===== src/rtl/melody_pkg.sv =====
`default_nettype none
// ============================================================================
//  Module   : melody_pkg
//  Purpose  : Shared definitions for the melody player: note pitches, the
//             fixed tune table, loop flags and FSM state encodings.
//             The MELODY_GAP_EN build option only affects melody_player.
//  Revision : 1.0  initial release
// ============================================================================
package melody_pkg;

    localparam int NOTE_TONE_W = 16;
    localparam int NOTE_DUR_W  = 4;

    // Half-period values in CLK cycles at 24 MHz
    localparam logic [NOTE_TONE_W-1:0] NOTE_REST  = 16'd0;
    localparam logic [NOTE_TONE_W-1:0] NOTE_DO    = 16'd11659;
    localparam logic [NOTE_TONE_W-1:0] NOTE_MI    = 16'd9253;
    localparam logic [NOTE_TONE_W-1:0] NOTE_SOL   = 16'd7782;
    localparam logic [NOTE_TONE_W-1:0] NOTE_HDO   = 16'd5827;
    localparam logic [NOTE_TONE_W-1:0] NOTE_ALARM = 16'd5192;

    // Bit n set means tune n restarts while its trigger stays high
    localparam logic [7:0] TUNE_LOOP_MASK = 8'b0000_0010;

    // dur is the last field so it occupies the low bits of the packed word
    typedef struct packed {
        logic [NOTE_TONE_W-1:0] tone;
        logic [NOTE_DUR_W-1:0]  dur;
    } note_t;

    typedef enum logic [1:0] {
        ST_IDLE = 2'd0,
        ST_PLAY = 2'd1,
        ST_GAP  = 2'd2,
        ST_HOLD = 2'd3
    } state_t;

    // Fixed tune ROM; unlisted slots and unused tunes are end markers (dur 0)
    function automatic note_t tune_note(input logic [2:0] tune, input int idx);
        note_t n;
        n = '0;
        case (tune)
            3'd0: case (idx)
                0: n = {NOTE_DO,    4'd1};
                1: n = {NOTE_MI,    4'd1};
                2: n = {NOTE_SOL,   4'd1};
                3: n = {NOTE_HDO,   4'd1};
                default: n = '0;
            endcase
            3'd1: case (idx)
                0: n = {NOTE_ALARM, 4'd2};
                1: n = {NOTE_REST,  4'd2};
                default: n = '0;
            endcase
            3'd2: case (idx)
                0: n = {NOTE_HDO,   4'd1};
                1: n = {NOTE_SOL,   4'd1};
                2: n = {NOTE_MI,    4'd1};
                3: n = {NOTE_DO,    4'd1};
                default: n = '0;
            endcase
            3'd3: case (idx)
                0: n = {NOTE_ALARM, 4'd1};
                1: n = {NOTE_REST,  4'd1};
                2: n = {NOTE_ALARM, 4'd1};
                default: n = '0;
            endcase
            default: n = '0;
        endcase
        return n;
    endfunction

    // Duration field only, used for end-marker look-ahead
    function automatic logic [NOTE_DUR_W-1:0] tune_dur(input logic [2:0] tune, input int idx);
        return NOTE_DUR_W'(tune_note(tune, idx));
    endfunction

endpackage
`default_nettype wire


===== src/rtl/tone_gen.sv =====
`default_nettype none
// ============================================================================
//  Module   : tone_gen
//  Purpose  : Square-wave divider for an active-low piezo. Half-period is
//             tone+1 cycles; tone 0 is a rest (output held at 1). load
//             restarts the wave silent with the counter cleared.
//  Revision : 1.0  initial release
// ============================================================================
module tone_gen #(
    parameter int TONE_W = 16
) (
    input  logic              CLK,
    input  logic              RESET,
    input  logic [TONE_W-1:0] tone,
    input  logic              load,
    output logic              BUZZER
);

    logic [TONE_W-1:0] cnt_q, cnt_d;
    logic              buz_q, buz_d;

    // Next counter/output: load and rests force silence, else toggle at cnt==tone
    always_comb begin
        cnt_d = cnt_q;
        buz_d = buz_q;
        if (load || (tone == '0)) begin
            cnt_d = '0;
            buz_d = 1'b1;
        end else if (cnt_q == tone) begin
            cnt_d = '0;
            buz_d = ~buz_q;
        end else begin
            cnt_d = cnt_q + TONE_W'(1);
        end
    end

    // Divider registers, silent on reset
    always_ff @(posedge CLK or posedge RESET) begin
        if (RESET) begin
            cnt_q <= '0;
            buz_q <= 1'b1;
        end else begin
            cnt_q <= cnt_d;
            buz_q <= buz_d;
        end
    end

    assign BUZZER = buz_q;

endmodule
`default_nettype wire


===== src/rtl/melody_player.sv =====
`default_nettype none
// ============================================================================
//  Module   : melody_player
//  Purpose  : Multi-tune buzzer sequencer. Priority-encoded level triggers
//             select a tune from the melody_pkg table; one-shot tunes hold
//             silent until released, looping tunes repeat while held.
//             Build option MELODY_GAP_EN inserts GAP_CYCLES of silence
//             between consecutive notes of a tune.
//  Revision : 1.0  initial release
// ============================================================================
module melody_player
    import melody_pkg::*;
#(
    parameter int NUM_TUNES   = 4,
    parameter int MAX_NOTES   = 8,
    parameter int TONE_W      = 16,
    parameter int TICK_CYCLES = 2_400_000,
    parameter int GAP_CYCLES  = 240_000
) (
    input  logic                 CLK,
    input  logic                 RESET,
    input  logic [NUM_TUNES-1:0] trig,
    output logic                 busy,
    output logic [2:0]           tune_id,
    output logic                 done,
    output logic                 BUZZER
);

    localparam int IDX_W  = $clog2(MAX_NOTES);
    localparam int TICK_W = $clog2(TICK_CYCLES + 1);

    state_t                state_q, state_d;
    logic [2:0]            tune_q, tune_d;
    logic [IDX_W-1:0]      idx_q, idx_d;
    logic                  done_q, done_d;
    logic [TICK_W-1:0]     tick_cnt_q;
    logic [NOTE_DUR_W-1:0] dur_cnt_q;

    logic       note_load;
    logic       tone_load;
    logic [7:0] trig_ext;
    logic       req_any;
    logic [2:0] req_idx;
    note_t      cur_note;
    logic       tick;
    logic       note_end;
    logic       note_last;
    logic       tune_loops;
    logic       tune_held;
    logic       gap_done;

    assign trig_ext   = 8'(trig);
    assign tune_held  = trig_ext[tune_q];
    assign tune_loops = TUNE_LOOP_MASK[tune_q];
    assign cur_note   = tune_note(tune_q, int'(idx_q));
    assign tick       = (tick_cnt_q == TICK_W'(TICK_CYCLES - 1));
    // A dur-0 slot ends the tune immediately (covers empty tunes)
    assign note_end   = (cur_note.dur == '0) ||
                        (tick && (dur_cnt_q == cur_note.dur - NOTE_DUR_W'(1)));
    // Look ahead so the done pulse follows the last note without a dead cycle
    assign note_last  = (idx_q == IDX_W'(MAX_NOTES - 1)) ||
                        (tune_dur(tune_q, int'(idx_q) + 1) == '0);

    // Priority encoder: lowest set trigger index wins
    always_comb begin
        req_any = 1'b0;
        req_idx = '0;
        for (int i = NUM_TUNES - 1; i >= 0; i--) begin
            if (trig[i]) begin
                req_any = 1'b1;
                req_idx = 3'(i);
            end
        end
    end

`ifdef MELODY_GAP_EN
    localparam int GAP_W = $clog2(GAP_CYCLES + 1);
    logic [GAP_W-1:0] gap_cnt_q;

    assign gap_done = (gap_cnt_q == GAP_W'(GAP_CYCLES - 1));

    // Inter-note silence counter, idle at zero outside GAP
    always_ff @(posedge CLK or posedge RESET) begin
        if (RESET) begin
            gap_cnt_q <= '0;
        end else if (state_q != ST_GAP) begin
            gap_cnt_q <= '0;
        end else begin
            gap_cnt_q <= gap_cnt_q + GAP_W'(1);
        end
    end
`else
    assign gap_done = 1'b0;
`endif

    // Sequencer next state: preemption, then release, then note progress
    always_comb begin
        state_d   = state_q;
        tune_d    = tune_q;
        idx_d     = idx_q;
        done_d    = 1'b0;
        note_load = 1'b0;
        if (state_q == ST_IDLE) begin
            if (req_any) begin
                state_d   = ST_PLAY;
                tune_d    = req_idx;
                idx_d     = '0;
                note_load = 1'b1;
            end
        end else if (req_any && (req_idx < tune_q)) begin
            state_d   = ST_PLAY;
            tune_d    = req_idx;
            idx_d     = '0;
            note_load = 1'b1;
        end else if (state_q == ST_HOLD) begin
            if (!tune_held) begin
                state_d = ST_IDLE;
            end
        end else if (tune_loops && !tune_held) begin
            done_d  = 1'b1;
            state_d = ST_IDLE;
        end else if (state_q == ST_PLAY) begin
            if (note_end) begin
                if (note_last) begin
                    if (tune_loops) begin
                        idx_d     = '0;
                        note_load = 1'b1;
                    end else begin
                        done_d  = 1'b1;
                        state_d = ST_HOLD;
                    end
                end else begin
                    idx_d = idx_q + IDX_W'(1);
`ifdef MELODY_GAP_EN
                    state_d = ST_GAP;
`else
                    note_load = 1'b1;
`endif
                end
            end
        end else if (gap_done) begin
            state_d   = ST_PLAY;
            note_load = 1'b1;
        end
    end

    // Tone generator restarts silent on every note load and whenever not playing
    assign tone_load = note_load || (state_d != ST_PLAY);

    // FSM and tune/note registers
    always_ff @(posedge CLK or posedge RESET) begin
        if (RESET) begin
            state_q <= ST_IDLE;
            tune_q  <= '0;
            idx_q   <= '0;
            done_q  <= 1'b0;
        end else begin
            state_q <= state_d;
            tune_q  <= tune_d;
            idx_q   <= idx_d;
            done_q  <= done_d;
        end
    end

    // Tick prescaler restarted on note load; duration counter counts ticks
    always_ff @(posedge CLK or posedge RESET) begin
        if (RESET) begin
            tick_cnt_q <= '0;
            dur_cnt_q  <= '0;
        end else begin
            if (note_load || tick) begin
                tick_cnt_q <= '0;
            end else begin
                tick_cnt_q <= tick_cnt_q + TICK_W'(1);
            end
            if (note_load) begin
                dur_cnt_q <= '0;
            end else if ((state_q == ST_PLAY) && tick) begin
                dur_cnt_q <= dur_cnt_q + NOTE_DUR_W'(1);
            end
        end
    end

    tone_gen #(
        .TONE_W (TONE_W)
    ) u_tone_gen (
        .CLK    (CLK),
        .RESET  (RESET),
        .tone   ((state_q == ST_PLAY) ? TONE_W'(cur_note.tone) : '0),
        .load   (tone_load),
        .BUZZER (BUZZER)
    );

    assign busy    = (state_q == ST_PLAY) || (state_q == ST_GAP);
    assign tune_id = tune_q;
    assign done    = done_q;

endmodule
`default_nettype wire


===== config.mk =====
export PLATFORM = asap7
export DESIGN_NAME = melody_player
export DESIGN_NICKNAME = d
export VERILOG_FILES = /design/src/rtl/melody_pkg.sv /design/src/rtl/tone_gen.sv /design/src/rtl/melody_player.sv
export SDC_FILE = /design/constraint.sdc
export NUM_CORES = 1
export LEC_CHECK = 0
export ABC_AREA = 1
export BUFFER_PORTS_ARGS = -buffer_cell BUFx2_ASAP7_75t_R
export CAP_MARGIN = 20
export CORE_UTILIZATION = 35
export CORNER = TC
export DETAILED_ROUTE_END_ITERATION = 12
export PLACE_DENSITY = 0.52
export REMOVE_ABC_BUFFERS = 1
export SLEW_MARGIN = 20
export SYNTH_ARGS = -nofsm -noshare
export SYNTH_HDL_FRONTEND = slang
export SYNTH_SLANG_ARGS = --single-unit

===== constraint.sdc =====
# times in ps, capacitances in fF
create_clock -name CLK -period 660 [get_ports CLK]
set_input_delay 33 -clock CLK [delete_from_list [all_inputs] [get_ports CLK]]
set_output_delay 33 -clock CLK [all_outputs]
set_load 0.5 [all_outputs]

===== asap7_excerpts/config.mk =====
# Some lines of asap7/config.mk
# The design's config.mk overrides what is set with ?=.
export DONT_USE_CELLS          = *x1p*_ASAP7* *xp*_ASAP7*
export DONT_USE_CELLS          += SDF* ICG*
export IO_PLACER_H             ?= M4
export IO_PLACER_V             ?= M5
export PLACE_DENSITY ?= 0.60
export MIN_ROUTING_LAYER       ?= M2
export MIN_CLK_ROUTING_LAYER   ?= M4
export MAX_ROUTING_LAYER       ?= M7

===== asap7_excerpts/tech.lef =====
# Some lines of asap7/lef/asap7_tech_1x_201209.lef
LAYER M1
  TYPE ROUTING ;
  DIRECTION VERTICAL ;
  PITCH 0.036 ;
  WIDTH 0.018 ;
END M1
LAYER M2
  TYPE ROUTING ;
  DIRECTION HORIZONTAL ;
  WIDTH 0.018 ;
  PITCH 0.045 0.036 ;
END M2
LAYER M3
  TYPE ROUTING ;
  DIRECTION VERTICAL ;
  PITCH 0.036 ;
  WIDTH 0.018 ;
END M3
LAYER M4
  TYPE ROUTING ;
  DIRECTION HORIZONTAL ;
  PITCH 0.048 ;
  WIDTH 0.024 ;
END M4
LAYER M5
  TYPE ROUTING ;
  DIRECTION VERTICAL ;
  PITCH 0.048 ;
  WIDTH 0.024 ;
END M5
LAYER M6
  TYPE ROUTING ;
  DIRECTION HORIZONTAL ;
  PITCH 0.064 ;
  WIDTH 0.032 ;
END M6
LAYER M7
  TYPE ROUTING ;
  DIRECTION VERTICAL ;
  PITCH 0.064 ;
  WIDTH 0.032 ;
  TYPE ROUTING ;
  DIRECTION VERTICAL ;
END M7
# Some lines of asap7/lef/asap7sc7p5t_28_R_1x_220121a.lef
SITE asap7sc7p5t
  CLASS CORE ;
  SIZE 0.054 BY 0.270 ;
END asap7sc7p5t

===== asap7_excerpts/setRC.tcl =====
# Some lines of asap7/setRC.tcl
# Resistance in kohm and capacitance in fF, per um of wire. Final timing uses extracted values instead.
set_layer_rc -layer M2 -resistance 4.62311E-02 -capacitance 1.84542E-01
set_layer_rc -layer M3 -resistance 3.63251E-02 -capacitance 1.53955E-01
set_layer_rc -layer M4 -resistance 2.03083E-02 -capacitance 1.89434E-01
set_layer_rc -layer M5 -resistance 1.93005E-02 -capacitance 1.71593E-01
set_layer_rc -layer M6 -resistance 1.18619E-02 -capacitance 1.76146E-01
set_layer_rc -layer M7 -resistance 1.25311E-02 -capacitance 1.47030E-01
set_wire_rc -signal -resistance 3.23151E-02 -capacitance 1.73323E-01
set_wire_rc -clock -resistance 5.13971E-02 -capacitance 1.44549E-01

===== asap7_excerpts/cells.lib =====
/* Excerpt of the cell library that the flow read, with its values unchanged. Cells: for some kinds
   of gate, the type with the most instances after synthesis of run 1. It also covers part of the
   worst setup path after synthesis of run 1. Some of that path's arcs have their delay table, with
   only the index points near the path's slews and loads. Further tables are examples, with their
   first few index points only. All files have the units and conditions of the first. Other cells,
   attributes and tables are omitted. */
/* asap7/lib/NLDM/asap7sc7p5t_AO_RVT_TT_nldm_211120.lib.gz */
library (asap7sc7p5t_AO_RVT_TT_nldm_211120) {
  delay_model : table_lookup;
  capacitive_load_unit (1,ff);
  leakage_power_unit : "1pW";
  time_unit : "1ps";
  voltage_unit : "1V";
  nom_temperature : 25;
  nom_voltage : 0.7;
  operating_conditions (PVT_0P7V_25C) {
    process : 1;
    temperature : 25;
    voltage : 0.7;
  }
  lu_table_template (delay_template_7x7_x1) {
    variable_1 : input_net_transition;
    variable_2 : total_output_net_capacitance;
  }
  cell (AOI21x1_ASAP7_75t_R) {
    area : 0.11664;
    pin (Y) {
      direction : output;
      function : "(!A1 * !B) + (!A2 * !B)";
      timing () {
        related_pin : "A2";
        timing_sense : negative_unate;
        timing_type : combinational;
        cell_rise (delay_template_7x7_x1) {
          index_1 ("20, 40");
          index_2 ("1.44, 2.88, 5.76, 11.52");
          values ( \
            "17.1697, 22.8172, 33.9947, 56.2696", \
            "21.3561, 27.8388, 39.3208, 61.6117" \
          );
        }
      }
    }
    pin (A1) {
      direction : input;
      capacitance : 1.11252;
    }
    pin (A2) {
      direction : input;
      capacitance : 0.963289;
    }
    pin (B) {
      direction : input;
      capacitance : 1.13437;
    }
  }
}
/* asap7/lib/NLDM/asap7sc7p5t_INVBUF_RVT_TT_nldm_220122.lib.gz */
library (asap7sc7p5t_INVBUF_RVT_TT_nldm_211120) {
  lu_table_template (delay_template_7x7_x1) {
    variable_1 : input_net_transition;
    variable_2 : total_output_net_capacitance;
  }
  cell (BUFx6f_ASAP7_75t_R) {
    area : 0.1458;
    pin (Y) {
      direction : output;
      function : "A";
      timing () {
        related_pin : "A";
        timing_sense : positive_unate;
        timing_type : combinational;
        cell_rise (delay_template_7x7_x1) {
          index_1 ("10, 20, 40");
          index_2 ("5.76, 11.52");
          values ( \
            "18.8364, 23.095", \
            "22.1322, 26.3731", \
            "27.1907, 31.4782" \
          );
        }
      }
    }
    pin (A) {
      direction : input;
      capacitance : 1.20287;
    }
  }
  cell (INVx1_ASAP7_75t_R) {
    area : 0.04374;
    leakage_power () {
      value : 51.1588;
    }
    pin (Y) {
      direction : output;
      function : "!A";
    }
    pin (A) {
      direction : input;
      capacitance : 0.619928;
    }
  }
  cell (INVx4_ASAP7_75t_R) {
    area : 0.08748;
    pin (Y) {
      direction : output;
      function : "!A";
      timing () {
        related_pin : "A";
        timing_sense : negative_unate;
        timing_type : combinational;
        cell_fall (delay_template_7x7_x1) {
          index_1 ("20, 40, 80");
          index_2 ("2.88, 5.76, 11.52");
          values ( \
            "9.68742, 13.0611, 18.2537", \
            "12.6876, 17.405, 24.3913", \
            "16.5167, 23.0462, 32.7445" \
          );
        }
      }
    }
    pin (A) {
      direction : input;
      capacitance : 2.33645;
    }
  }
}
/* asap7/lib/NLDM/asap7sc7p5t_SEQ_RVT_TT_nldm_220123.lib */
library (asap7sc7p5t_SEQ_RVT_TT_nldm_220123) {
  power_lut_template (passive_power_template_7x1) {
    variable_1 : input_transition_time;
  }
  cell (DFFASRHQNx1_ASAP7_75t_R) {
    area : 0.37908;
    leakage_power () {
      value : 288.555;
    }
    pin (QN) {
      direction : output;
      function : "IQN";
    }
    pin (CLK) {
      direction : input;
      capacitance : 0.462899;
      internal_power () {
        when : "(!D * !RESETN * !SETN * !QN)";
        rise_power (passive_power_template_7x1) {
          index_1 ("5, 10, 20");
          values ( \
            "0.267014, 0.264108, 0.259228" \
          );
        }
      }
    }
    pin (D) {
      direction : input;
      capacitance : 0.561679;
    }
    pin (RESETN) {
      direction : input;
      capacitance : 0.73979;
    }
    pin (SETN) {
      direction : input;
      capacitance : 1.07945;
    }
    ff (IQN,IQNN) {
      clear : "!SETN";
      clocked_on : "CLK";
      next_state : "!D";
      preset : "!RESETN";
    }
  }
}
/* asap7/lib/NLDM/asap7sc7p5t_SIMPLE_RVT_TT_nldm_211120.lib.gz */
library (asap7sc7p5t_SIMPLE_RVT_TT_nldm_211120) {
  lu_table_template (delay_template_7x7_x1) {
    variable_1 : input_net_transition;
    variable_2 : total_output_net_capacitance;
  }
  power_lut_template (power_template_7x7_x1) {
    variable_1 : input_transition_time;
    variable_2 : total_output_net_capacitance;
  }
  cell (AND3x4_ASAP7_75t_R) {
    area : 0.20412;
    pin (Y) {
      direction : output;
      function : "(A * B * C)";
      timing () {
        related_pin : "A";
        timing_sense : positive_unate;
        timing_type : combinational;
        cell_rise (delay_template_7x7_x1) {
          index_1 ("10, 20");
          index_2 ("2.88, 5.76, 11.52");
          values ( \
            "26.796, 30.8637, 37.8794", \
            "29.6881, 33.8923, 40.8977" \
          );
        }
      }
    }
    pin (A) {
      direction : input;
      capacitance : 0.994911;
    }
    pin (B) {
      direction : input;
      capacitance : 0.952843;
    }
    pin (C) {
      direction : input;
      capacitance : 0.984791;
    }
  }
  cell (NAND2x1_ASAP7_75t_R) {
    area : 0.08748;
    leakage_power () {
      value : 91.2355;
    }
    pin (Y) {
      direction : output;
      function : "(!A) + (!B)";
    }
    pin (A) {
      direction : input;
      capacitance : 0.990183;
    }
    pin (B) {
      direction : input;
      capacitance : 0.990331;
    }
  }
  cell (NAND3x2_ASAP7_75t_R) {
    area : 0.2916;
    pin (Y) {
      direction : output;
      function : "(!A) + (!B) + (!C)";
      timing () {
        related_pin : "A";
        timing_sense : negative_unate;
        timing_type : combinational;
        cell_rise (delay_template_7x7_x1) {
          index_1 ("10, 20, 40");
          index_2 ("1.44, 2.88, 5.76");
          values ( \
            "11.6855, 14.8976, 20.9829", \
            "15.0663, 18.3944, 24.4955", \
            "19.9792, 24.3837, 31.6093" \
          );
        }
      }
    }
    pin (A) {
      direction : input;
      capacitance : 2.64384;
    }
    pin (B) {
      direction : input;
      capacitance : 2.58437;
    }
    pin (C) {
      direction : input;
      capacitance : 2.38467;
    }
  }
  cell (NOR2x1_ASAP7_75t_R) {
    area : 0.08748;
    leakage_power () {
      value : 82.0628;
    }
    pin (Y) {
      direction : output;
      function : "(!A * !B)";
      internal_power () {
        related_pin : "B";
        rise_power (power_template_7x7_x1) {
          index_1 ("5, 10");
          index_2 ("0.72, 1.44");
          values ( \
            "0.228081, 0.232551", \
            "0.22085, 0.227728" \
          );
        }
      }
    }
    pin (A) {
      direction : input;
      capacitance : 1.00136;
    }
    pin (B) {
      direction : input;
      capacitance : 1.01718;
    }
  }
}

# Word level (Yosys, flattened, before mapping)
# Memory sizes are Yosys's and may differ from the RTL's.
# Index checks and enable logic that the tools add are counted.
# classes
n_addsub,6
n_lt_le_gt_ge,2
eq_ne,21
n_mux,68
n_bitwise,1
reduce_logical,27
# op_table
operator,n
case mux 18 bit (4 select lines),2
case mux 20 bit (4 select lines),1
case mux 17 bit (2 select lines),2
two-way mux 16 bit,3
two-way mux 3 bit,15
logical NOT 32 bit,1
two-way mux 1 bit,25
"adder 22 x 1 -> 22 bit, second input constant",1
"== test 22 bit, second input constant",1
two-way mux 2 bit,11
two-way mux 22 bit,1
"adder 16 x 1 -> 16 bit, second input constant",1
== test 16 bit,1
logical NOT 16 bit,1
case mux 4 bit (4 select lines),1
"== test 3 x 2 -> 1 bit, second input constant",4
"== test 4 x 2 -> 1 bit, second input constant",2
logical NOT 4 bit,2
two-way mux 4 bit,2
case mux 1 bit (4 select lines),2
"== test 3 x 1 -> 1 bit, second input constant",2
logical NOT 3 bit,2
logical OR 1 bit,6
"inequality test 3 bit, second input constant",2
other kinds (26),34
# totals
ff_bits,52
mem_bits_ro,8
inputBits,6
out_inout_bits,6
word_cells,134
mem_count,1
# memory_table
name,depth,width,read_ports,rd_ports_with_merged_regs,wr,line,text
(name not given),8,1,1,0,0,melody_player.sv:54,assign tune_loops = TUNE_LOOP_MASK[tune_q];

# Depth between registers and ports, before layout
# Gate-level depths: netlist of run 1.
# depth
word_depth,18
depth_mapped,13
depth_no_buf,12

# Modules after synthesis
# A second synthesis of run 1 with hierarchy kept.
# hier_totals
hier_cells,465
hier_area_um2,62.359
# by_module_without_submodules
mod,instances,cells_each,area_per_inst_um2,seq_area_each_um2
melody_player,1,297,39.133,12.510
tone_gen,1,168,23.226,6.444

# Least setup slack after synthesis of run 1
# Ideal clock, no wire load.
# synth_path
path_kind,reg2reg
start,register tick_cnt_q[0]
end,register tick_cnt_q[15]
setup_ps,19.0
arrival_ps,347.8
t_required_ps,641.0
slack_ps,293.1
path_stages_with_launch,13
path_buffers,1
synth_period_minus_slack_ps,366.9
cell_sequence,DFFASRHQNx1 > NOR2x2 > NAND3x2 > NOR2x2 > NAND3x2 > NOR2x2 > AOI21x1 > NOR2x2 > NOR2x2 > INVx4 > NOR2x2 > BUFx6f > AND3x4
# synth_between
elab_chain_cells,11
elab_cells_between_ends,12
cone_classes,add/sub: 1; eq/ne: 1; mux: 7; reduce/logical: 3
# synth_lines
element,line,text
start: declaration,melody_player.sv:36,logic [TICK_W-1:0] tick_cnt_q;
start signal: assignment,melody_player.sv:174,tick_cnt_q <= tick_cnt_q + TICK_W'(1);
== test 22 bit,melody_player.sv:56,assign tick = (tick_cnt_q == TICK_W'(TICK_CYCLES - 1));
logical AND 1 bit,melody_player.sv:59,(tick && (dur_cnt_q == cur_note.dur - NOTE_DUR_W'(1)));
logical OR 1 bit,melody_player.sv:58,assign note_end = (cur_note.dur == '0) ||
two-way mux 1 bit,melody_player.sv:123,if (note_end) begin
two-way mux 1 bit,melody_player.sv:122,end else if (state_q == ST_PLAY) begin
two-way mux 1 bit,melody_player.sv:119,end else if (tune_loops && !tune_held) begin
two-way mux 1 bit,melody_player.sv:115,end else if (state_q == ST_HOLD) begin
two-way mux 1 bit,melody_player.sv:110,end else if (req_any && (req_idx < tune_q)) begin
two-way mux 1 bit,melody_player.sv:103,if (state_q == ST_IDLE) begin
logical OR 1 bit,melody_player.sv:171,if (note_load || tick) begin
two-way mux 22 bit *,melody_player.sv:171,
# Every way passes the cells marked *; elsewhere a longest branch is shown, timed or not.
# A chain may end at the register's enable or synchronous reset.

# Worst setup path in the final report of run 1
# layout_path
start,"register tune_q[1], in the netlist tune_id[1]"
end,register tick_cnt_q[19]
# layout_between
elab_chain_cells,14
elab_cells_between_ends,31
cone_classes,add/sub: 1; order compare: 1; eq/ne: 4; mux: 14; reduce/logical: 10; memory: 1
# layout_lines
element,line,text
start: declaration,melody_player.sv:33,"logic [2:0] tune_q, tune_d;"
start signal: assignment,melody_player.sv:159,tune_q <= tune_d;
"== test 3 x 2 -> 1 bit, or another cell as far along",melody_pkg.sv:42,case (tune)
case mux 20 bit (4 select lines),melody_pkg.sv:42,
subtractor 4 x 1 -> 4 bit,melody_player.sv:59,
== test 4 bit,melody_player.sv:59,
logical AND 1 bit,melody_player.sv:59,
logical OR 1 bit,melody_player.sv:58,
two-way mux 1 bit,melody_player.sv:123,
two-way mux 1 bit,melody_player.sv:122,
two-way mux 1 bit,melody_player.sv:119,
two-way mux 1 bit,melody_player.sv:115,
two-way mux 1 bit *,melody_player.sv:110,
two-way mux 1 bit *,melody_player.sv:103,
logical OR 1 bit *,melody_player.sv:171,
two-way mux 22 bit *,melody_player.sv:171,
# Every way passes the cells marked *; elsewhere a longest branch is shown, timed or not. The select of a mux whose other input is x is not followed.

# Use of the excerpt's cells after synthesis of run 1
# synth_cells_by_type
cell_type,n,total_area_um2
INVx1,65,2.843
DFFASRHQNx1,50,18.954
NOR2x1,44,3.849
NAND2x1,36,3.149
AOI21x1,7,0.816
AND3x4,5,1.021
NAND3x2,2,0.583
BUFx6f,2,0.292
INVx4,1,0.087
types not in the excerpt (26),190,22.351
all cells,402,53.946

# Cell delays on the worst setup path before layout of run 1
# Ideal clock, no wire load.
# synth_path_start
path_kind,reg2reg
launch_clock_arrival_ps,0.0
# synth_arcs
cell_type,arc,edges,in_slew_ps,fanout,load_cap_fF,cell_delay_ps
DFFASRHQNx1,CLK -> QN,rise -> rise,0.0,3,3.34,65.5
NOR2x2,A -> Y,rise -> fall,43.1,5,5.35,27.9
NAND3x2,A -> Y,fall -> rise,30.2,3,3.59,23.1
NOR2x2,B -> Y,rise -> fall,30.6,3,3.79,19.3
NAND3x2,A -> Y,fall -> rise,24.7,5,5.48,25.5
NOR2x2,A -> Y,rise -> fall,39.4,3,3.88,23.8
AOI21x1,A2 -> Y,fall -> rise,25.0,3,3.96,28.3
NOR2x2,B -> Y,rise -> fall,42.1,2,3.36,21.2
NOR2x2,B -> Y,fall -> rise,22.1,7,6.15,23.2
INVx4,A -> Y,rise -> fall,34.7,4,5.16,15.3
NOR2x2,B -> Y,fall -> rise,16.8,10,6.53,22.3
BUFx6f,A -> Y,rise -> rise,34.1,10,7.64,27.1
AND3x4,A -> Y,rise -> rise,16.1,1,0.56,25.2
# synth_path_end
arrival_ps,347.8
t_required_ps,641.0
slack_ps,293.1

==> results of run 1 <==
-- cell usage after synthesis, types with 2 or more instances --
library cell	count	share of area (%)
NAND2x1	36	5.8
XOR2x2	22	6.5
INVx1	65	5.3
AND2x2	21	3.4
OR2x2	2	0.32
NOR3x1	21	6.2
XNOR2x2	5	1.5
NAND3x1	9	2.7
AO21x1	14	2.3
OR3x1	10	1.6
OA21x2	13	2.5
OAI22x1	2	0.54
NAND2x2	2	0.54
DFFASRHQNx1	50	35
NOR2x2	9	2.4
BUFx6f	2	0.54
AND3x4	5	1.9
OR4x1	2	0.38
BUFx3	3	0.49
BUFx2	4	0.54
AND3x1	21	3.4
NAND3x2	2	1.1
OAI21x1	17	3.7
AOI21x1	7	1.5
AND4x1	4	0.76
NOR2x1	44	7.1
INVx2	2	0.22
-- flip-flops by register name, summed over array words and instances, names as in the netlist --
name               cells
tick_cnt_q            22
state_q                2
done                   1
u_tone_gen.cnt_q      16
u_tone_gen.BUZZER      1
tune_id                2
idx_q                  2
dur_cnt_q              4
-- where the power goes --
group | total (mW) | switching [mW] | internal [mW]
combinational | 0.233 | 0.142 | 0.0907
sequential | 0.0814 | 0.0163 | 0.0651
clock | 0.0516 | 0.0344 | 0.0172
total | 0.366 | 0.193 | 0.173
-- critical path: cells and delay by family (launching register included) --
kind / cells / cell delay [ps]
AO/OA/AOI/OAI: 4 / 91
buffers and inverters: 3 / 93
flip-flops: 1 / 110
AND/OR/NAND/NOR: 4 / 104
-- logic make-up after synthesis --
logic type / Yosys count / share of synthesized area [%]
buf+inv: 78 / 7.432
other cells: 2 / 0.1622
xor+xnor: 27 / 8.027
compound gates: 57 / 11.51
flops: 50 / 35.14
simple gates: 188 / 37.73
-- cell usage in the layout, fill, tap and decap left out, drive strengths merged, types with 2 or more instances in the layout --
cell type	count
OR3	10
OA21	13
TIEHI	50
AND4	4
AND3	26
AOI21	7
BUF	17
OR4	2
DFFASRHQN	50
XOR2	22
NOR2	53
AO21	14
AND2	21
NAND2	38
INV	69
NAND3	11
OAI22	2
XNOR2	5
OAI21	17
NOR3	21
OR2	2
CKINVDC	2
-- final timing paths --
check	slack (ps)	depth (start not counted)	to
min	9	3	tick_cnt_q[12]
max in group asynchronous	530	4	u_tone_gen.BUZZER
min in group CLK	18	4	tune_id[0]
min reg2reg	70	2	tick_cnt_q[5]
max	235	11	tick_cnt_q[19]
max reg2reg	235	11	tick_cnt_q[19]
-- per-stage QoR --
stage	hold slack, ps	power [mW]	cells
after floorplan	64.29	0.2900	441
after global placement	64.90	0.3180	542
after detailed placement	65.07	0.3184	542
after CTS	8.988	0.3707	551
after global routing	9.828	0.3859	551
final	8.900	0.3661	551
-- layer usage --
layer	share of wire [%]	GRT usage, %	wire (um)
M2	46	12.87	390
M3	48	9.848	411
M4	4.2	1.421	36
M5	1.8	1.303	15
M6	0	0	0
M7	0	0	0
-- cell type report --
class | count | area, um2 | area share [%]
Tap cell | 90 | 2.624 | 4.381
Inverter | 68 | 3.062 | 5.111
Timing Repair Buffer | 12 | 0.8894 | 1.485
Clock inverter | 3 | 0.7436 | 1.241
Clock buffer | 5 | 0.5103 | 0.8518
Sequential cell | 50 | 18.95 | 31.64
Multi-Input combinational cell | 272 | 30.90 | 51.57
Tie cell | 51 | 2.231 | 3.724
-- what timing repair did --
| item | 4_1_cts | 5_1_grt |
|---|---|---|
| endpoints found under the setup margin | 0 | 0 |
| hold endpoints to repair | 27 | 0 |
| hold buffers | 1 | 0 |
| gates resized for setup | 0 | 0 |
==> impl_summary.md, run 1 <==
Outcome
The flow ran to the end, and the final reports show no timing, DRC or antenna violations.

Critical path
STA classifies the critical path startpoint as a register. The startpoint-to-endpoint class of the critical path is reg -> reg. STA puts the critical path data arrival time at 469 ps. The startpoint of the lowest-slack register-to-register path is tune_id[1]. The highest net fanout along the worst path is 19.

The slowest stage of the critical path belongs to the cell DFFASRHQNx1. The library cell appearing most often on the critical path is NOR2x2. The signal on the critical path passes through INVx1 > AO21x1 > OAI21x1 > OA21x2 > OR3x1 > NOR2x2 > NOR2x2 > INVx4 > NOR2x2 > INVx1 > AOI21x1. On the worst path, the slowest cell contributes a delay of roughly 110 ps. Tracing the worst setup path back leads to its startpoint at tune_id[1]. The worst setup path is captured at a register. The required time reported for the critical path endpoint is 703 ps.

Floorplan
The I/O pin count is 12. The die is about 14 um tall. The total core area is around 150 um2. The number of standard-cell rows in the floorplan is 45.

The die covers 207.8 um2. In this run the horizontal extent of the chip is between 10 and 15 um. The initial core utilization is 35.90%.

Finish
0 antenna diodes ended up in the layout. For this run, the post-layout net count is between 400 and 500. Fill cells in the final layout number between 700 and 800. Summing all non-filler instances in the final layout gives an area of around 60 um2. The layout-stage area growth over the synthesis result is 11.05%. For this run, the share of the core covered by cells in the final layout is between 30% and 40%.

In the final layout, the share of cells above drive strength 1 is 22.99%.

Logic synthesis
The mean cell area of the mapped netlist is between 0.1 and 0.15 um2. The post-synthesis cell count is ~400. The dominant register cell in the synthesized netlist is DFFASRHQNx1.

The share of synthesized flip-flops with an asynchronous set or reset is 100.0%. Summing every instance area after synthesis gives around 54 um2. For this run, the number of Yosys warnings is 1.

The register area share after synthesis is between 30% and 40%. Synthesis instantiated 35 different standard cells from the library. Counting flops and latches in the post-synthesis netlist gives 50.

Clock network
The clock tree from TritonCTS is done. Buffers inserted during clock tree synthesis total 5. In this run the deepest clock path goes through 2 buffers. The number of sinks handled by clock tree synthesis is 50.

The clock transition at the registers of the reported paths is around 33 ps. CTS built an H-tree with a depth of 2. The clock latency of the later-clocked register in the worst-skew pair is 62 ps. The tree is rooted in a BUFx4. Post-CTS timing repair inserted 0 buffers for setup.

Timing
In this run the tightest slew margin relative to its limit is just over 60%. The final setup violation count is 0. The final hold violation count is 0. The routed design could run at a clock period as short as between 400 and 500 ps. Static timing analysis puts the maximum clock frequency at approximately 2400 MHz.

Setup repair after global routing left no endpoint under its margin. The number of max-slew violations in the final report is 0. The worst path meets setup with around 230 ps of slack. The accumulated negative setup slack is 0 ps. Dividing the final minimum period by the clock period gives 64.46%. At the pin with the least slew margin, the transition time is approximately 120 ps. The setup skew after layout is roughly 4.7 ps.

Place
The HPWL after detailed placement is about 650 um. The count of port buffers added during placement is 10. Once placement finished, the instance area stood at 58.58 um2. The routability congestion estimate is between 0.5 and 0.6. Prior to clock tree synthesis, the placed netlist has a worst setup slack of about 230 ps.

Global routing
For this run the aggregate overflow at the end of global routing stands at 0. The first global-routing pass estimated about 1.4 mm of wire. The pin count of the biggest net entering global routing is 29. The via count of the first global-routing pass is around 3,000. Global routing used between 5 and 6% of the available tracks.

Detailed routing
The number of detailed-routing iterations run before antenna repair is 2. The count of nets left with antenna violations once routing finished came out at 0. The DRC violations left is 0.

The post-detailed-route wirelength per cell is 1.548 um. Dividing the detail-routed via count by the number of cells gives slightly below 6. The total number of vias is 3,275. The violation count after the first detailed-route iteration is 37. For this block, the routed nets add up to 853 um of wire.

Hold path
The tightest min-delay check is of the in -> async type.

Power
The static leakage is between 30 and 40 nW. Dividing total power by cell area gives a power density of between 6000 and 7000 nW/um2. The maximum vdd drop is 1.599 mV.

Run
Max-cap violations in this run came to 0.
Power figures use the tool's default switching activity.
==> run 2: changes to the inputs <==
- ABC_AREA: 1 -> 0
- clock period: 660 -> 435 ps (I/O delays scaled with it)
==> run 2 against run 1 <==
Non-clock buffer count up 16. Worst hold slack worse by 2.0 ps. Final area down 11%. Cell count down 13%. Total power up 33%. Maximum frequency up 7.4%. Critical path type unchanged. Highest routed layer unchanged.
==> impl_summary.md, run 2 <==
Critical path
The startpoint of the lowest-slack register-to-register path is u_tone_gen.cnt_q[0]. The startpoint-to-endpoint class of the critical path is reg -> reg. The register-to-register path setup slack is 39 ps (-196 ps).

The arrival time at the worst endpoint is 438 ps (-30 ps). The highest net fanout along the worst path is 5 (-14). The critical register-to-register path endpoint is u_tone_gen.cnt_q[15].

The required time reported for the critical path endpoint came to 477 ps (-226 ps). The worst-case reg-to-reg path depth came to 7 (-4). STA classifies the critical path endpoint as a register. The sort of element at the start of the critical path is a register.

Run
The number of max-capacitance violations reported was 0 (unchanged).

Floorplan
The total core area was 129.8 um2 (-14%). The initial core utilization is 35.79% (-0.11 points). The width of the chip is 13.52 um (-6.2%). The number of standard-cell rows in the floorplan is 42 (-6.7%). The die span in y is 13.52 um (-6.2%). The I/O pin count came to 12 (unchanged). The total die area is 182.8 um2 (-12%).

Detailed routing
The violation count after the first detailed-route iteration came to 65 (+76%). The routed wire length on M4 is 45 um (+25%). The via density per instance is 6.495 (+9.3%). The wire length on M3 is 410 um (-0.24%). The number of nets with antenna violations after routing is 0 (unchanged).

The number of detailed-routing iterations run before antenna repair was 2 (unchanged). The total detailed-routing wirelength is 832 um (-2.5%). The DRC violations left is 0 (unchanged).

The post-detailed-route wirelength per cell was 1.730 um (+12%). The total number of vias is 3,124 (-4.6%). The routed length on M2 is 362 um (-7.2%).

Timing
The accumulated negative setup slack is 0 ps (unchanged). Setup repair after global routing left no endpoint under its margin. The time the worst path needs with I/O delays and setup is 396.0 ps (-29.44 ps). The final setup violation count is 0 (unchanged). The setup skew after layout came to 6.269 ps (+1.529 ps).

The slew at the pin with the worst max-slew slack came to 143.4 ps (+18.66 ps). The relative slew slack was 55.20% (-5.8 points). The number of max-slew violations in the final report is 0 (unchanged). The maximum clock rate was 2525 MHz (+7.4%). The final hold violation count is 0 (unchanged).

The final critical-path share of the clock period is 91.03% (+27 points).

Global routing
The overflow left after global routing came to 0 (unchanged). The global-route wire length before repair came to 1.352 mm (-3.6%). The overall fraction of global-route tracks in use was 5.871% (+0.66 points).

The pin count of the biggest net entering global routing came to 28 (-3.4%). The via count of the first global-routing pass is 2,781 (-7.1%).

Finish
The layout net count came to 402 (-14%). The register with the highest flop count is tick_cnt_q. The largest registers in the layout are tick_cnt_q: 22 flops, u_tone_gen.cnt_q: 16 flops, dur_cnt_q: 4 flops. The ratio of cells with drive above 1 in the final layout is 28.21% (+5.2 points). The final design utilization is 40.90% (+1.0 points). The final-layout fill cell count is 678 (-11%). The layout-stage area growth over the synthesis result is 14.28%. In the layout the commonest cells are DFFASRHQNx1 (50), TIEHIx1 (50), AND3x1 (27). The number of flip-flops under the largest register name is 22 (unchanged).

The number of antenna diodes is 0 (unchanged).

Logic synthesis
The area share of the largest cell type after synthesis is 40.79% (+5.7 points). The warning count from the yosys run came to 1 (unchanged). The mean cell area of the mapped netlist is 0.1421 um2 (+5.9%). Yosys attributes the largest share of cell area to DFFASRHQNx1 (41%), OAI21x1 (5.3%), AND3x1 (5.1%). The dominant register cell in the synthesized netlist is DFFASRHQNx1. The cell type with the largest total area after synthesis is DFFASRHQNx1.

The register area share after synthesis is 40.79% (+5.7 points). The mapped cell area is 46.47 um2 (-14%). The share of synthesized flip-flops with an asynchronous set or reset is 100.0% (unchanged). The number of distinct library cells after synthesis is 36 (+2.9%). The most common cell in the synthesized netlist is DFFASRHQNx1. The number of synthesized register bits is 50 (unchanged). Sorting the synthesized cells by how often they occur yields DFFASRHQNx1 (50), AND3x1 (27), OR3x1 (26). The post-synthesis cell count is 327 (-19%).

Place
The count of port buffers added during placement is 10 (unchanged). The routability congestion estimate was 0.5234 (-1.7%). The half-perimeter wire length after detailed placement is 622 um (-4.5%).

Outcome
The flow ran to the end, and the final reports show no timing, DRC or antenna violations.

Clock network
The H-tree depth was 2 (unchanged). The buffer cell driving the clock tree root is BUFx4. The clock latency of the later-clocked register in the worst-skew pair is 61 ps (about the same). The clock tree from TritonCTS is done. The clock transition at the registers of the reported paths is 29 ps (-3 ps). The number of buffers inserted during clock tree synthesis is 5 (unchanged).

The number of gates resized after cts is 0 (unchanged). The number of sinks handled by clock tree synthesis is 50 (unchanged). The number of buffers on the longest clock path was 2 (unchanged).

Power
The total power density per cell area is 9187 nW/um2 (+50%). The static leakage is 37.11 nW (-6.3%). The maximum vdd drop was 2.798 mV (+75%).

Hold path
The classification of the worst-slack hold path is in -> reg. The worst hold path cell count is 4. The startpoint identified for the worst hold timing path is trig[2]. The capture endpoint of the worst hold path is tune_id[0].
-- run 2: cell count changes after synthesis, moves of 8 or more --
cell,before,now
XNOR2x2,5,13
INVx1,65,21
OA21x2,13,4
XOR2x2,22,12
NAND2x1,36,24
OR3x1,10,26
OR2x2,2,13
NOR2x2,9,0
NOR2x1,44,19
NOR3x1,21,3
-- run 2: routing by layer --
metal  global-route usage [%]  vias to the layer above  part of all wire, %
M1                          -                     1216                    -
M2                      13.75                     1797                   44
M3                      11.69                      103                   49
M4                      1.590                        8                  5.4
M5                      1.616                        0                  1.6
M6                          0                        0                    0
M7                          0                        -                    0
-- run 2: final cells by class --
| cell class | instances | area (um2) | area share [%] |
|---|---|---|---|
| multi-input combinational | 237 | 25.12 | 47.31 |
| sequential | 50 | 18.95 | 35.69 |
| tap | 84 | 2.449 | 4.613 |
| tie | 51 | 2.231 | 4.201 |
| timing repair buffer | 28 | 2.216 | 4.174 |
| inverter | 23 | 1.050 | 1.977 |
| clock buffer | 6 | 0.6853 | 1.290 |
| clock inverter | 2 | 0.3937 | 0.7414 |
-- run 2: cells by family (layout without fill, tap and decap cells) --
family | after synthesis | after routing | synth area share [%]
AO/OA/AOI/OAI | 60 | 60 | 15.03
flip-flops | 50 | 50 | 40.79
XOR/XNOR | 25 | 25 | 8.629
AND/OR/NAND/NOR | 152 | 152 | 30.40
buffers and inverters | 38 | 59 | 4.958
other | 2 | 51 | 0.1883
-- run 2: power by group --
part	switching, mW	total [mW]	internal, mW
logic	0.163	0.290	0.127
clock network	0.0465	0.0778	0.0313
registers	0.0165	0.120	0.103
total	0.226	0.488	0.262
-- run 2: critical path, cell delays in order (launching register included) --
cell,delay [ps]
DFFASRHQNx1,80
OR5x1,68
OR5x1,56
OR2x2,33
OR4x1,49
OR3x1,37
XOR2x2,35
AND2x2,19
-- run 2: timing repair --
action / 4_1_cts / 5_1_grt
endpoints found under the setup margin: 0 / 0
setup buffers: 0 / 0
hold buffers: 6 / 0
endpoints found under the hold margin: 24 / 0
-- run 2: per-stage QoR --
step | power, mW | worst slack (ps) | instance area, um2 | hold WS (ps) | cells
CTS | 0.4921 | 38.77 | 53.10 | 3.136 | 481
detailed placement | 0.4127 | 45.39 | 51.58 | 51.69 | 467
finish | 0.4878 | 39.03 | 53.10 | 6.949 | 481
global route | 0.5102 | 29.39 | 53.10 | 4.851 | 481
floorplan | 0.3625 | 22.47 | 47.34 | 31.22 | 361
global placement | 0.4127 | 44.24 | 51.58 | 51.52 | 467
-- run 2: worst max-delay path by stage --
stage	from	end	slack (ps)	cells past startpoint
6_report	u_tone_gen.cnt_q[0]	u_tone_gen.cnt_q[15]	39	7
3_5_place_dp	idx_q[0]	u_tone_gen.cnt_q[1]	45	7
5_1_grt	idx_q[0]	u_tone_gen.cnt_q[11]	29	7
2_1_floorplan	tune_id[1]	u_tone_gen.cnt_q[11]	22	7
3_3_place_gp	idx_q[0]	u_tone_gen.cnt_q[11]	44	7
4_1_cts	u_tone_gen.cnt_q[0]	u_tone_gen.cnt_q[15]	39	7
==> run 3: changes to the inputs <==
- PLACE_DENSITY: 0.52 -> 0.62
==> run 3 against run 2 <==
Utilization is 0.20 points lower. Clock-buffer cell count stayed put. Die area stayed put. Critical path type unchanged.
==> impl_summary.md, run 3 (same netlist as run 2, synthesis figures left out) <==
Critical path
STA classifies the critical path startpoint as a register. The startpoint-to-endpoint class of the critical path is reg -> reg. The arrival time at the worst endpoint came to 435 ps (-3 ps). The highest net fanout along the worst path came to 5 (unchanged). The required time reported for the critical path endpoint is 478 ps (about the same). The register-to-register path setup slack is 43 ps (+4 ps). The worst setup path is captured at a register.

Power
The static leakage came to 37.00 nW (-0.29%). The total power density per cell area is 9204 nW/um2 (+0.18%). The maximum vdd drop is 3.083 mV (+10%).

The power consumption was 0.4863 mW (-0.31%).

Timing
The setup skew after layout was 4.907 ps (-1.362 ps). The maximum clock rate was 2549 MHz (+0.93%). The relative slew slack was 56.56% (+1.4 points). The final setup violation count is 0 (unchanged). The accumulated negative setup slack is 0 ps (unchanged). The number of max-slew violations in the final report is 0 (unchanged). The slew at the pin with the worst max-slew slack is 139.0 ps (-4.359 ps).

The final hold violation count was 0 (unchanged). The final critical-path share of the clock period is 90.19% (-0.84 points). The time the worst path needs with I/O delays and setup is 392.3 ps (-3.663 ps). Setup repair after global routing left no endpoint under its margin.

Floorplan
The total core area was 129.8 um2 (unchanged). The I/O pin count is 12 (unchanged). The total die area came to 182.8 um2 (unchanged). The die span in y is 13.52 um (unchanged). The initial core utilization came to 35.79% (unchanged). The width of the chip is 13.52 um (unchanged).

The number of standard-cell rows in the floorplan was 42 (unchanged).

Finish
The count of non-filler cells in the finished layout is 480 (-0.21%). The ratio of cells with drive above 1 in the final layout is 28.03% (-0.18 points). The layout net count is 401 (-0.25%).

The layout-stage area growth over the synthesis result is 13.71%. The final design utilization is 40.70% (-0.20 points). The number of antenna diodes is 0 (unchanged). Leaving out fill and tap cells, the most frequent cells in the layout are DFFASRHQNx1 (50), TIEHIx1 (50), AND3x1 (27).

The final-layout fill cell count is 662 (-2.4%). The number of flip-flops under the largest register name is 22 (unchanged). The register with the most flip-flops in the final layout is tick_cnt_q. The largest registers in the layout are tick_cnt_q: 22 flops, u_tone_gen.cnt_q: 16 flops, dur_cnt_q: 4 flops.

Detailed routing
The total number of vias is 3,091 (-1.1%). The violation count after the first detailed-route iteration is 52 (-20%). The number of detailed-routing iterations run before antenna repair is 4 (+2).

The total detailed-routing wirelength is 778 um (-6.5%). The number of nets with antenna violations after routing is 0 (unchanged). The post-detailed-route wirelength per cell is 1.621 um (-6.3%). The via density per instance is 6.440 (-0.85%). The DRC violations left is 0 (unchanged).

Global routing
The global-route wire length before repair came to 1.292 mm (-4.4%). The via count of the first global-routing pass came to 2,863 (+2.9%). The overflow left after global routing came to 0 (unchanged).

The pin count of the biggest net entering global routing is 37 (+32%). The overall fraction of global-route tracks in use came to 5.442% (-0.43 points).

Place
The number of instances in the placed design was 467 (unchanged). The half-perimeter wire length after detailed placement came to 591 um (-5.0%). The routability congestion estimate was 0.5334 (+1.9%). The count of port buffers added during placement came to 10 (unchanged).

Clock network
The buffer cell driving the clock tree root is BUFx4. The number of buffers on the longest clock path is 2 (unchanged). The number of gates resized after cts is 0 (unchanged).

The clock latency of the later-clocked register in the worst-skew pair is 60 ps (about the same). The post-CTS setup-driven buffer insertion count is 0 (unchanged). The H-tree depth is 2 (unchanged). The number of sinks handled by clock tree synthesis was 50 (unchanged). The number of buffers inserted during clock tree synthesis came to 5 (unchanged).

TritonCTS built the clock tree. The clock transition at the registers of the reported paths came to 28 ps (about the same).

Run
The number of max-capacitance violations reported is 0 (unchanged).

Hold path
The classification of the worst-slack hold path is in -> async.

Outcome
The run finished with clean final reports.
run 3: final cells by class:
| class | instances | area, um2 | area share [%] |
|---|---|---|---|
| flip-flops and latches | 50 | 18.95 | 35.87 |
| inverters | 23 | 1.050 | 1.987 |
| clock buffers | 6 | 0.6853 | 1.297 |
| tie cells | 51 | 2.231 | 4.222 |
| clock inverters | 2 | 0.2041 | 0.3863 |
| multi-input cells | 237 | 25.12 | 47.54 |
| well taps | 84 | 2.449 | 4.636 |
| repair buffers | 27 | 2.143 | 4.056 |
run 3: final timing paths:
check	startpoint	to	cells after the start
max	u_tone_gen.cnt_q[0]	u_tone_gen.cnt_q[15]	7
min	RESET	u_tone_gen.cnt_q[12]	4
max reg2reg	u_tone_gen.cnt_q[0]	u_tone_gen.cnt_q[15]	7
min reg2reg	tick_cnt_q[4]	tick_cnt_q[4]	2
max in group asynchronous	RESET	idx_q[1]	5
min in group CLK	trig[0]	tune_id[0]	4
run 3: where the power goes:
group	total (mW)	switching (mW)	internal, mW	leakage (nW)
sequential	0.118	0.0148	0.103	7.31
combinational	0.291	0.163	0.128	28.6
clock	0.0770	0.0454	0.0316	1.09
run 3: repair_timing:
| item | CTS | global route |
|---|---|---|
| endpoints found under the setup margin | 0 | 0 |
| endpoints found under the hold margin | 16 | 0 |
| hold buffers | 5 | 0 |
run 3: metrics by stage:
step / hold slack, ps / area (um2) / setup slack, ps
final: 3.484 / 52.84 / 42.69
after global routing: 1.388 / 52.84 / 32.06
after CTS: 2.033 / 52.84 / 41.67
after detailed placement: 39.01 / 51.58 / 47.68
after global placement: 39.82 / 51.58 / 51.13
after floorplan: 31.22 / 47.34 / 22.47
run 3: metal layers:
layer	GRT usage, %	wire length, um	up-vias
M4	1.148	35	10
M2	13.20	345	1773
M1	-	-	1214
M7	0	0	-
M5	1.408	12	0
M6	0	0	0
M3	10.78	385	94
run 3: critical path: stages, from the launching register on:
cell and delay (ps):
DFFASRHQNx1 79, OR5x1 68, OR5x1 56, OR2x2 33, OR4x1 49, OR3x1 37
XOR2x2 35, AND2x2 19
